[src/rtl/reg_dump_reader_pkg.sv]
// Shared definitions for the register-dump reader.
//   state_e    : dump sequencer states
//   REG_IDX_W  : width of a register-file index
//   DATA_W_DEF : default register data width
package reg_dump_reader_pkg;

  localparam int unsigned REG_IDX_W  = 3;
  localparam int unsigned DATA_W_DEF = 16;

  typedef enum logic [1:0] {
    ST_IDLE   = 2'd0,
    ST_SAMPLE = 2'd1,
    ST_SEND   = 2'd2,
    ST_DONE   = 2'd3
  } state_e;

endpackage

[src/rtl/reg_dump_reader_idx.sv]
// Loadable wrapping index counter with terminal compare.
//   i_clk/i_rst_n : clock, async active-low reset (index resets to 0)
//   i_load/i_load_val : load a new index (wins over i_inc)
//   i_inc         : advance index, wrapping NUM_REGS-1 -> 0
//   i_last        : terminal index to compare against
//   o_idx         : current index
//   o_at_last     : current index equals i_last
module idx_wrap_counter
  import reg_dump_reader_pkg::*;
#(
  parameter int unsigned NUM_REGS = 8
) (
  input  logic                 i_clk,
  input  logic                 i_rst_n,
  input  logic                 i_load,
  input  logic [REG_IDX_W-1:0] i_load_val,
  input  logic                 i_inc,
  input  logic [REG_IDX_W-1:0] i_last,
  output logic [REG_IDX_W-1:0] o_idx,
  output logic                 o_at_last
);

  localparam logic [REG_IDX_W-1:0] MAX_IDX = REG_IDX_W'(NUM_REGS - 1);

  logic [REG_IDX_W-1:0] r_idx;

  always_ff @(posedge i_clk or negedge i_rst_n) begin
    if (!i_rst_n) begin
      r_idx <= '0;
    end else if (i_load) begin
      r_idx <= i_load_val;
    end else if (i_inc) begin
      r_idx <= (r_idx == MAX_IDX) ? '0 : r_idx + 1'b1;
    end
  end

  assign o_idx     = r_idx;
  assign o_at_last = (r_idx == i_last);

endmodule

[src/rtl/reg_dump_reader.sv]
// Walks a register file from First to Last (wrapping mod 8) and streams each
// entry out over a valid/ready interface, one SAMPLE cycle per word.
//   Clk, Reset_n        : clock, async active-low reset
//   Start, First, Last  : dump request and index range (taken in IDLE only)
//   Rd_sel, Rd_data     : combinational register-file read port
//   Out_valid/ready     : output handshake
//   Out_data/idx/last   : captured word, its index, final-word flag
//   Busy                : not idle
//   Done                : one-cycle pulse after the final handshake
module reg_dump_reader
  import reg_dump_reader_pkg::*;
#(
  parameter int unsigned NUM_REGS = 8,
  parameter int unsigned DATA_W   = DATA_W_DEF
) (
  input  logic                 Clk,
  input  logic                 Reset_n,
  input  logic                 Start,
  input  logic [REG_IDX_W-1:0] First,
  input  logic [REG_IDX_W-1:0] Last,
  output logic [REG_IDX_W-1:0] Rd_sel,
  input  logic [DATA_W-1:0]    Rd_data,
  output logic                 Out_valid,
  input  logic                 Out_ready,
  output logic [DATA_W-1:0]    Out_data,
  output logic [REG_IDX_W-1:0] Out_idx,
  output logic                 Out_last,
  output logic                 Busy,
  output logic                 Done
);

  state_e               r_state;
  state_e               w_next;
  logic [REG_IDX_W-1:0] r_last;
  logic [DATA_W-1:0]    r_out_data;
  logic [REG_IDX_W-1:0] r_out_idx;
  logic                 r_out_last;
  logic                 w_load;
  logic                 w_inc;
  logic [REG_IDX_W-1:0] w_idx;
  logic                 w_at_last;

  idx_wrap_counter #(.NUM_REGS(NUM_REGS)) u_idx (
    .i_clk      (Clk),
    .i_rst_n    (Reset_n),
    .i_load     (w_load),
    .i_load_val (First),
    .i_inc      (w_inc),
    .i_last     (r_last),
    .o_idx      (w_idx),
    .o_at_last  (w_at_last)
  );

  always_ff @(posedge Clk or negedge Reset_n) begin
    if (!Reset_n) begin
      r_state <= ST_IDLE;
    end else begin
      r_state <= w_next;
    end
  end

  always_comb begin
    w_next = r_state;
    w_load = 1'b0;
    w_inc  = 1'b0;
    case (r_state)
      ST_IDLE: begin
        if (Start) begin
          w_load = 1'b1;
          w_next = ST_SAMPLE;
        end
      end
      ST_SAMPLE: w_next = ST_SEND;
      ST_SEND: begin
        if (Out_ready) begin
          if (r_out_last) begin
            w_next = ST_DONE;
          end else begin
            w_inc  = 1'b1;
            w_next = ST_SAMPLE;
          end
        end
      end
      ST_DONE: w_next = ST_IDLE;
      default: w_next = ST_IDLE;
    endcase
  end

  // Last is held for the whole dump so input changes mid-dump are ignored.
  always_ff @(posedge Clk or negedge Reset_n) begin
    if (!Reset_n) begin
      r_last <= '0;
    end else if (r_state == ST_IDLE && Start) begin
      r_last <= Last;
    end
  end

  always_ff @(posedge Clk or negedge Reset_n) begin
    if (!Reset_n) begin
      r_out_data <= '0;
      r_out_idx  <= '0;
      r_out_last <= 1'b0;
    end else if (r_state == ST_SAMPLE) begin
      r_out_data <= Rd_data;
      r_out_idx  <= w_idx;
      r_out_last <= w_at_last;
    end
  end

  // The index only moves when entering SAMPLE, so driving the read select
  // straight from it keeps Rd_sel stable in every other state.
  assign Rd_sel    = w_idx;
  assign Out_valid = (r_state == ST_SEND);
  assign Out_data  = r_out_data;
  assign Out_idx   = r_out_idx;
  assign Out_last  = r_out_last;
  assign Busy      = (r_state != ST_IDLE);
  assign Done      = (r_state == ST_DONE);

endmodule

[config.mk]
export PLATFORM = ihp-sg13g2
export DESIGN_NAME = reg_dump_reader
export DESIGN_NICKNAME = d
export VERILOG_FILES = /design/src/rtl/reg_dump_reader_pkg.sv /design/src/rtl/reg_dump_reader_idx.sv /design/src/rtl/reg_dump_reader.sv
export SDC_FILE = /design/constraint.sdc
export NUM_CORES = 1
export LEC_CHECK = 0
export CAP_MARGIN = 10
export CORE_MARGIN = 24
export CORE_UTILIZATION = 53
export CTS_BUF_LIST = sg13g2_buf_16
export DETAILED_ROUTE_END_ITERATION = 16
export DONT_BUFFER_PORTS = 1
export PLACE_DENSITY_LB_ADDON = 0.3
export SKIP_CTS_REPAIR_TIMING = 1
export SLEW_MARGIN = 40
export SYNTH_ARGS = -nofsm -noshare
export SYNTH_HDL_FRONTEND = slang
export SYNTH_SLANG_ARGS = --single-unit
export TNS_END_PERCENT = 1
[constraint.sdc]
create_clock -name Clk -period 0.8 [get_ports Clk]
set_input_delay 0.08 -clock Clk [delete_from_list [all_inputs] [get_ports Clk]]
set_output_delay 0.08 -clock Clk [all_outputs]
set_load 0.005 [all_outputs]
# [After elaboration in Yosys (flattened, before gate mapping)]
# Index checks and enable logic that the tools add are counted.
[op_classes] add_sub_neg=1 n_eq_ne=7 mux=12 n_reduce_logical=5
[op_table] cell="3-bit two-way mux" n=3
[op_table] cell="2-bit case mux with 4 select lines" n=1
[op_table] cell="2-bit two-way mux" n=3
[op_table] cell="1-bit two-way mux" n=5
[op_table] cell="2-bit equality test (second input constant)" n=2
[op_table] cell="2-bit nonzero test" n=2
[op_table] cell="3-bit by 1-bit adder with 3-bit output (second input constant)" n=1
[op_table] cell="3-bit equality test" n=1
[op_table] cell="3-bit equality test (second input constant)" n=1
[op_table] cell="2-bit by 1-bit equality test with 1-bit output (second input constant)" n=1
[op_table] cell="2-bit zero test" n=1
[op_table] cell="2-bit by 1-bit inequality test with 1-bit output (second input constant)" n=1
[op_table] cell="2-bit inequality test (second input constant)" n=1
[op_table] cell="2-bit AND reduction" n=1
[op_table] cell="1-bit logical AND" n=1
[totals] regBits=28 input_bits=26

# [Logic depth before layout (Yosys ltp)]
# Gate-level depths: netlist of run 1.
[depth] ltp_word=5 ltp_mapped=5

# [Hierarchy]
# A second synthesis of run 1 with hierarchy kept.
[unflattened] cells_unflattened=81 hier_area_um2=2122.8
[by_module_without_submodules] module="reg_dump_reader" n_inst=1 cells_per_inst=63 area_each_um2=1814.4 seq_area_each_um2=1224.7
[by_module_without_submodules] module="idx_wrap_counter" n_inst=1 cells_per_inst=18 area_each_um2=308.4 seq_area_each_um2=147.0

# [Least setup slack after synthesis of run 1]
# OpenSTA, ideal clock, no wires.
[synth_path] kind="reg-to-reg" startpoint="reg r_state[1]" endpoint="reg u_idx.r_idx[2], in the netlist u_idx.o_idx[2]" t_arrival_ns=0.681 t_required_ns=0.679 slack_ns=-0.002 path_stages_with_launch=5 n_path_buf=0 synth_period_minus_slack_ns=0.802 path_cell_list="dfrbpq_1 -> nor2b_2 -> nand4_1 -> xor2_1 -> a21oi_2"
[synth_between] elab_chain_cells=3 elab_cells_between_ends=6 cone_classes="eq/ne: 1; mux: 3; reduce/logical: 2"
[synth_lines] element="start, declared" line="reg_dump_reader.sv:32" text="state_e r_state;"
[synth_lines] element="start signal, assigned" line="reg_dump_reader.sv:58" text="r_state <= w_next;"
[synth_lines] element="2-bit equality test"
[synth_lines] element="via Out_valid" line="reg_dump_reader.sv:23" text="output logic Out_valid,"
[synth_lines] element="1-bit two-way mux" line="reg_dump_reader.sv:66" text="case (r_state)"
[synth_lines] element="2-bit nonzero test (no line)"
[synth_lines] element="end signal, assigned" line="reg_dump_reader_idx.sv:31" text="r_idx <= i_load_val;"
[synth_lines] element="end signal, assigned" line="reg_dump_reader_idx.sv:33" text="r_idx <= (r_idx == MAX_IDX) ? '0 : r_idx + 1'b1;"
[synth_lines] element="end, declared" line="reg_dump_reader_idx.sv:25" text="logic [REG_IDX_W-1:0] r_idx;"
# The timed path passes the listed nets, and every way through them passes these cells.
# A chain may end at the register's enable or synchronous reset.

# [Worst setup path in the final report of run 1]
[layout_path] startpoint="reg r_state[1]" endpoint="reg u_idx.r_idx[0], in the netlist u_idx.o_idx[0]"
[layout_between] elab_chain_cells=3 elab_cells_between_ends=6 cone_classes="eq/ne: 1; mux: 3; reduce/logical: 2"
[layout_lines] element="2-bit equality test or 2-bit zero test (tied branches)" line="reg_dump_reader.sv:66"
[layout_lines] element="1-bit two-way mux" line="reg_dump_reader.sv:66"
[layout_lines] element="2-bit nonzero test (no line) or 3-bit two-way mux (tied branches)"
# Parallel ways exist; a longest one is shown, timed or not.

==> impl_metrics.ini, run 1 <==
[global_route]
grt_start_max_net_pins = 29
grt_pass1_wl_mm = 5.60
gr-total-overflow = 0
grt_pass1_vias = 690
antenna_found_initial = 0
track_usage_pct = 4.52

[die]
num_tap_cells = 0
dieWidth_um = 111
dieArea_mm2 = 0.0123
io_pins = 52
core_region_area_mm2 = 0.00357
initial_core_util_pct = 58.8
fp.dieH_um = 111
rows = 15

[finish]
fillers = 141
drive_gt1_share_pct = 19.4
final_cell_mix = 26 x dfrbpq_1, 22 x mux2_1, 12 x buf_1
antenna_cells = 0
final_common_cell = dfrbpq_1
instances_no_fill = 103
fin_area_mm2 = 0.00254
fin_nets = 131
synthToLayoutAreaGrowth_pct = 20.9

[synthesis]
yosys.area.top_type = dfrbpq_1
avgSynthCellArea_um2 = 25.6
synth_nets = 108
synth.area.top_cells = dfrbpq_1 65%, mux2_1 19%, xnor2_1 2.1%, xor2_1 2.1%, nor2b_2 1.2%
seq_area_frac_synth_pct = 65.4
yosysUniqueCellTypes = 19
synth_top_area_share_pct = 65.4
netlist_instances = 82
synth_area_mm2 = 0.00210
ys_warn_count = 1
ys_ff_latch = 28

[drt]
metal4_length_um = 2
viasPerCell = 6.49
vias = 668
totalWireLength_mm = 3.93
drt-pass1-iter-count = 4
routedWlPerCell_um = 38.1
drtIter0Drc = 25
drt-metal2-wl_mm = 2.08
wl_metal3_mm = 1.85
drc_errors = 0
ant_nets = 0

[sta]
skew_ps = 0.880
fin_crit_sh_pct = 98.5
max_freq_mhz = 1270
worstMarginPinSlew_ps = 108
hold_violations = 0
hold_ws_ps = 44.9
slew_headroom_pct = 95.7
finalMaxSlewViolations = 0
min_period_ps = 788
drv_fanout = 0
setup_slack_ps = 11.7
setup_viol_count_final = 0
rsz0062_at_grt = yes

[outcome]
status = finished clean

[critical_path]
reg2reg_depth = 5
critPathLaunch = r_state[1]$_DFFE_PN0P_
regToRegStartpoint = r_state[1]$_DFFE_PN0P_
required_ps = 810
cp_data_arrival_time_ps = 800
crit_fanout = 4
worst-setup-path-type = reg -> reg
cp-start-kind = flop
end_kind = flop

[run]
maxCapViolations = 0

[clock_tree]
clockBufferDepth = 2
cts_buffers = 5
clock_sinks = 28
htreeDepth = 2
cts.clk_slew.worst_paths_ps = 20
root_buffer = buf_16
clkLatencyLatePin_ps = 130
cts_tree = done

[min_path]
hp-class = in -> async

[place]
post-place-ws_ps = -383
dp.cells = 94
gp_congestion = 0.545
io_buffers = 0
post_dp_cell_area_mm2 = 0.00220
hpwl_mm = 3.06

[pwr]
totalPowerFinal_mw = 5.93
leakage_nw = 88.8
p_per_area_mw_per_mm2 = 2340
peakVddDrop_mv = 17.2
## registers in the layout (all words and copies together), names as in the netlist
name and cells:
Out_data 16, r_last 3, u_idx.o_idx 3, Out_idx 3
Out_last 1, r_state 2
## cell type report
type / instances / area, um2 / share of cell area (%)
sequential: 28 / 1380 / 54.2
multi-input combinational: 49 / 693 / 27.3
timing repair buffer: 19 / 230 / 9.08
clock buffer: 5 / 227 / 8.94
inverter: 2 / 10.9 / 0.429
## report_power, final
part	internal, mW	switching [mW]
Combinational	0.962	0.504
Sequential	2.86	0.321
Clock	0.910	0.367
## metrics by stage
step                      TNS, ps  utilization, %
after global routing         -298            71.1
final                           0            71.1
after CTS                   -3660            68.0
after detailed placement    -3600            61.6
after floorplan                 0               -
after global placement          0            61.2
## routing by layer
metal,vias to the layer above,GRT usage [%],part of all wire (%)
Metal5,-,0,0
Metal4,0,0,0.051
Metal3,2,7.45,47
Metal2,318,11.0,53
Metal1,348,-,-
## worst max-delay path, cell delays in order (launching register included)
cell	delay (ps)
dfrbpq_2	190
nor2b_2	130
buf_1	100
nand2_1	60
xor2_1	100
a21oi_1	80
## cell families (layout without fill, tap and decap cells)
family,count (synthesis),after routing,share of synthesized area (%)
multiplexers,22,22,19.0
XOR/XNOR,6,6,4.15
AND/OR/NAND/NOR,17,17,7.35
AO/OA/AOI/OAI,4,4,1.99
flip-flops,28,28,65.4
buffers and inverters,5,26,2.08
## cell usage after synthesis
| master | n |
|---|---|
| dfrbpq_1 | 28 |
| mux2_1 | 22 |
| nand2_1 | 3 |
| nor2_1 | 3 |
| xnor2_1 | 3 |
| xor2_1 | 3 |
| a21oi_1 | 2 |
| buf_2 | 2 |
| inv_1 | 2 |
| nand2b_1 | 2 |
| nand4_1 | 2 |
| nor2b_2 | 2 |
| or2_1 | 2 |
| a21oi_2 | 1 |
| and2_1 | 1 |
| buf_4 | 1 |
| nand3_1 | 1 |
| nor2b_1 | 1 |
| o21ai_1 | 1 |
## path summary, 6_finish.rpt
kind	endpoint	slack, ps
worst min-delay path	Out_idx[1]$_DFFE_PN0P_	40
worst min register to register	r_last[2]$_DFFE_PN0P_	320
max in group asynchronous	Out_data[2]$_DFFE_PN0P_	730
min in group Clk	r_state[0]$_DFFE_PN0P_	50
worst max register to register	u_idx.o_idx[0]$_DFFE_PN0P_	10
worst max-delay path	u_idx.o_idx[0]$_DFFE_PN0P_	10
Power figures use the tool's default switching activity.
==> run 2, diff against run 1 <==
- CELL_PAD_IN_SITES_DETAIL_PLACEMENT: not set -> 1
- CELL_PAD_IN_SITES_GLOBAL_PLACEMENT: not set -> 2
- CORE_ASPECT_RATIO: not set -> 1.25
- CORE_UTILIZATION: 53 -> 36
==> run 2 against run 1 <==
  * The flow now finishes with violations (setup timing)
  * Clock power is essentially flat
  * Via count shrank 4.6%
  * Wire length grew 4.3%
  * Total power shrank 1.5%
  * Worst hold slack lost 2.1 ps
  * Core utilization shrank 25 points
  * Non-clock buffer count shrank 3
  * Sequential share of layout area grew 1.1 points
  * Sequential power is essentially flat
  * Largest power group unchanged
==> impl_metrics.ini, run 2 (synthesis results as in run 1) <==
[sta]
hold_violations = 0
finalMaxSlewViolations = 0
min_period_ps = 802
max_freq_mhz = 1250
fin_crit_sh_pct = 100
skew_ps = 1.14
worstMarginPinSlew_ps = 123
rsz0062_at_grt = yes
setup_viol_count_final = 1
setup_slack_ps = -2.04
slew_headroom_pct = 95.1
drv_fanout = 0

[drt]
vias = 637
routedWlPerCell_um = 41.0
drc_errors = 0
metal4_length_um = 0
viasPerCell = 6.37
drt-pass1-iter-count = 3
totalWireLength_mm = 4.10
drt-metal2-wl_mm = 2.17
wl_metal3_mm = 1.92
drtIter0Drc = 24
ant_nets = 0

[place]
hpwl_mm = 3.32
gp_congestion = 0.525
post_dp_cell_area_mm2 = 0.00223
io_buffers = 0

[outcome]
status = complete, but fails checks
violations = setup timing

[min_path]
hp-class = in -> async

[finish]
drive_gt1_share_pct = 18.0
antenna_cells = 0
largest_reg_flops = 16
fin_area_mm2 = 0.00249
fin_nets = 128
fillers = 328
final_common_cell = dfrbpq_1
final_cell_mix = 26 x dfrbpq_1, 22 x mux2_1, 10 x buf_1
synthToLayoutAreaGrowth_pct = 18.6

[clock_tree]
cts.clk_slew.worst_paths_ps = 20
htreeDepth = 2
clkLatencyLatePin_ps = 130
clockBufferDepth = 2
cts_buffers = 5
cts_tree = done
clock_sinks = 28
root_buffer = buf_16

[die]
initial_core_util_pct = 38.8
dieWidth_um = 116
fp.dieH_um = 133
io_pins = 52
core_region_area_mm2 = 0.00541
rows = 21
dieArea_mm2 = 0.0155
num_tap_cells = 0

[pwr]
peakVddDrop_mv = 9.22
totalPowerFinal_mw = 5.84
p_per_area_mw_per_mm2 = 2350
leakage_nw = 195

[critical_path]
required_ps = 810
end_kind = flop
cp_data_arrival_time_ps = 820
worst-setup-path-type = reg -> reg
crit_fanout = 8
cp-start-kind = flop

[global_route]
antenna_found_initial = 0
grt_start_max_net_pins = 29
grt_pass1_wl_mm = 6.00
gr-total-overflow = 0
grt_pass1_vias = 737
track_usage_pct = 3.81

[run]
maxCapViolations = 0
[run 2: routing by layer]
metal	share of wire [%]	vias up	track usage, %
Metal5	0	-	0
Metal4	0	0	0
Metal3	47	2	6.34
Metal2	53	291	9.26
Metal1	-	344	-
[run 2: critical path, cell delays in order, from the launching register on]
cell      delay, ps
dfrbpq_2        190
nor2b_2         130
buf_2           110
buf_8            90
mux2_1          160
[run 2: layout make-up]
| class | instances | area (um2) | share of cell area (%) |
|---|---|---|---|
| Multi-Input combinational cell | 49 | 689 | 27.7 |
| Clock buffer | 5 | 227 | 9.12 |
| Inverter | 2 | 10.9 | 0.438 |
| Timing Repair Buffer | 16 | 185 | 7.44 |
| Sequential cell | 28 | 1380 | 55.3 |
[run 2: path summary, 6_finish.rpt]
kind	from	endpoint	slack (ps)	cells past startpoint
max	r_state[0]$_DFFE_PN0P_	Out_data[11]$_DFFE_PN0P_	-2	4
min	Reset_n	u_idx.o_idx[0]$_DFFE_PN0P_	40	0
max reg2reg	r_state[0]$_DFFE_PN0P_	Out_data[11]$_DFFE_PN0P_	-2	4
min reg2reg	r_last[2]$_DFFE_PN0P_	r_last[2]$_DFFE_PN0P_	320	1
max in group asynchronous	Reset_n	Out_data[14]$_DFFE_PN0P_	730	0
min in group Clk	Out_ready	r_state[0]$_DFFE_PN0P_	50	2
[run 2: where the power goes]
| group | switching (mW) | internal [mW] |
|---|---|---|
| Combinational | 0.449 | 0.877 |
| Sequential | 0.357 | 2.86 |
| Clock | 0.382 | 0.910 |
| Total | 1.19 | 4.65 |
[run 2: metrics by stage]
| stage | hold slack, ps | setup slack, ps | utilization (%) | setup TNS (ps) | instances |
|---|---|---|---|---|---|
| global route | 41.9 | -51.8 | 46.0 | -383 | 100 |
| CTS | 41.8 | -33.8 | 45.4 | -160 | 100 |
| finish | 42.8 | -2.04 | 46.0 | -2.04 | 100 |
| floorplan | 177 | 7.29 | - | 0 | 82 |
| global placement | 185 | 14.6 | 41.2 | 0 | 95 |
| detailed placement | 188 | -25.3 | 41.2 | -39.2 | 95 |
==> run 3, diff against run 2 <==
- ABC_AREA: not set -> 1
==> run 3 against run 2 <==
  * The run now ends clean
  * Largest power group unchanged
  * Critical path type unchanged
  * Synthesized area up 4.3%
  * Die area rose by 2.6%
  * Flip-flop and latch count stayed put
==> impl_metrics.ini, run 3 <==
[outcome]
status = finished clean

[drt]
ant_nets = 0
viasPerCell = 6.26
drtIter0Drc = 23
totalWireLength_mm = 4.33
drt-metal2-wl_mm = 2.45
wl_metal3_mm = 1.87
drc_errors = 0
vias = 707
routedWlPerCell_um = 38.3
metal4_length_um = 7
drt-pass1-iter-count = 4

[die]
num_tap_cells = 0
dieArea_mm2 = 0.0159
initial_core_util_pct = 37.8
dieWidth_um = 118
fp.dieH_um = 135
io_pins = 52
rows = 22
core_region_area_mm2 = 0.00579

[synthesis]
avgSynthCellArea_um2 = 22.3
synth_area_mm2 = 0.00219
ys_warn_count = 1
synth_top_area_share_pct = 62.7
netlist_instances = 98
synth_commonest_cells = 28 x dfrbpq_1, 17 x mux2_1, 17 x nand2_1
yosysUniqueCellTypes = 18
synthFlopType = dfrbpq_1
yosysMostFrequentCell = dfrbpq_1
synth.area.top_cells = dfrbpq_1 63%, mux2_1 14%, nand2_1 5.6%, mux2_2 2.7%, xnor2_1 2.7%
ys_ff_latch = 28
seq_area_frac_synth_pct = 62.7
synth_nets = 124
yosys.area.top_type = dfrbpq_1

[global_route]
grt_pass1_vias = 801
track_usage_pct = 3.91
grt_start_max_net_pins = 29
gr-total-overflow = 0
antenna_found_initial = 0
grt_pass1_wl_mm = 6.31

[finish]
antenna_cells = 0
largest_reg_flops = 16
synthToLayoutAreaGrowth_pct = 17.3
final_cell_mix = 26 x dfrbpq_1, 17 x mux2_1, 16 x nand2_1
final_common_cell = dfrbpq_1
drive_gt1_share_pct = 21.2
fin_nets = 141

[pwr]
p_per_area_mw_per_mm2 = 2330
peakVddDrop_mv = 7.51
leakage_nw = 212
totalPowerFinal_mw = 5.98

[critical_path]
regToRegStartpoint = r_state[0]$_DFFE_PN0P_
reg2reg_depth = 5
cp_data_arrival_time_ps = 800
reg2reg_slack_ps = 20
worst-setup-path-type = reg -> reg
required_ps = 810
cp-start-kind = flop
end_kind = flop
crit_fanout = 8
timing.rr.end = Out_data[5]$_DFFE_PN0P_

[sta]
hold_violations = 0
rsz0062_at_grt = yes
worstMarginPinSlew_ps = 143
finalMaxSlewViolations = 0
max_freq_mhz = 1280
hold_ws_ps = 44.4
fin_crit_sh_pct = 98.0
min_period_ps = 784
setup_viol_count_final = 0
tns_ps = 0
skew_ps = 0.527
slew_headroom_pct = 94.3
drv_fanout = 0

[clock_tree]
cts.clk_slew.worst_paths_ps = 20
htreeDepth = 2
cts_buffers = 5
clock_sinks = 28
clockBufferDepth = 2
cts_tree = done
clkLatencyLatePin_ps = 130
root_buffer = buf_16

[place]
gp_congestion = 0.535
io_buffers = 0
hpwl_mm = 3.58

[run]
maxCapViolations = 0

[min_path]
hp-class = in -> async
## run 3: logic make-up after synthesis
| kind of cell | count (synthesis) | synth area share, % |
|---|---|---|
| mux | 20 | 16.8 |
| xor+xnor | 5 | 3.32 |
| simple gates | 30 | 11.4 |
| compound gates | 5 | 2.40 |
| buf+inv | 10 | 3.40 |
| flops | 28 | 62.7 |
## run 3: worst max-delay path by stage
stage / endpoint / depth (start not counted) / from / slack [ps]
floorplan: Out_data[0]$_DFFE_PN0P_ / 4 / r_state[0]$_DFFE_PN0P_ / 20
global placement: u_idx.o_idx[2]$_DFFE_PN0P_ / 6 / r_state[1]$_DFFE_PN0P_ / 7
detailed placement: u_idx.o_idx[2]$_DFFE_PN0P_ / 6 / r_state[1]$_DFFE_PN0P_ / -6
CTS: u_idx.o_idx[2]$_DFFE_PN0P_ / 6 / r_state[1]$_DFFE_PN0P_ / -10
global route: Out_data[7]$_DFFE_PN0P_ / 5 / r_state[0]$_DFFE_PN0P_ / -30
finish: Out_data[5]$_DFFE_PN0P_ / 5 / r_state[0]$_DFFE_PN0P_ / 20
## run 3: cell type report
class / instances / area (um2)
multi-input combinational: 60 / 749
sequential: 28 / 1380
inverter: 8 / 45.4
timing repair buffer: 12 / 171
clock buffer: 5 / 227
fill: 360 / 3220
## run 3: power breakdown
part	total [mW]	internal, mW	switching [mW]
Combinational	1.44	0.889	0.550
Clock	1.28	0.910	0.366
Sequential	3.26	2.88	0.378
## run 3: per-layer routing
layer	vias to the layer above	global-route usage [%]	share of wire, %
Metal4	0	0	0.16
Metal5	-	0	0
Metal1	380	-	-
Metal3	2	6.03	43
Metal2	325	10.1	57
## run 3: metrics by stage
step           util, %  cell area [um2]  setup WS [ps]  instances
2_1_floorplan        -             2190           16.6         98
3_3_place_gp      39.9             2310           6.53        107
3_5_place_dp      39.9             2310          -6.00        107
4_1_cts           43.9             2540          -13.6        112
5_1_grt           44.4             2570          -33.1        113
6_report          44.4             2570           16.3        113
## run 3: worst max-delay path, cell delays in order, from the launching register on
cell and delay, ps:
dfrbpq_2 190, inv_2 50, nor2_2 90, buf_8 110
buf_16 80, mux2_1 150
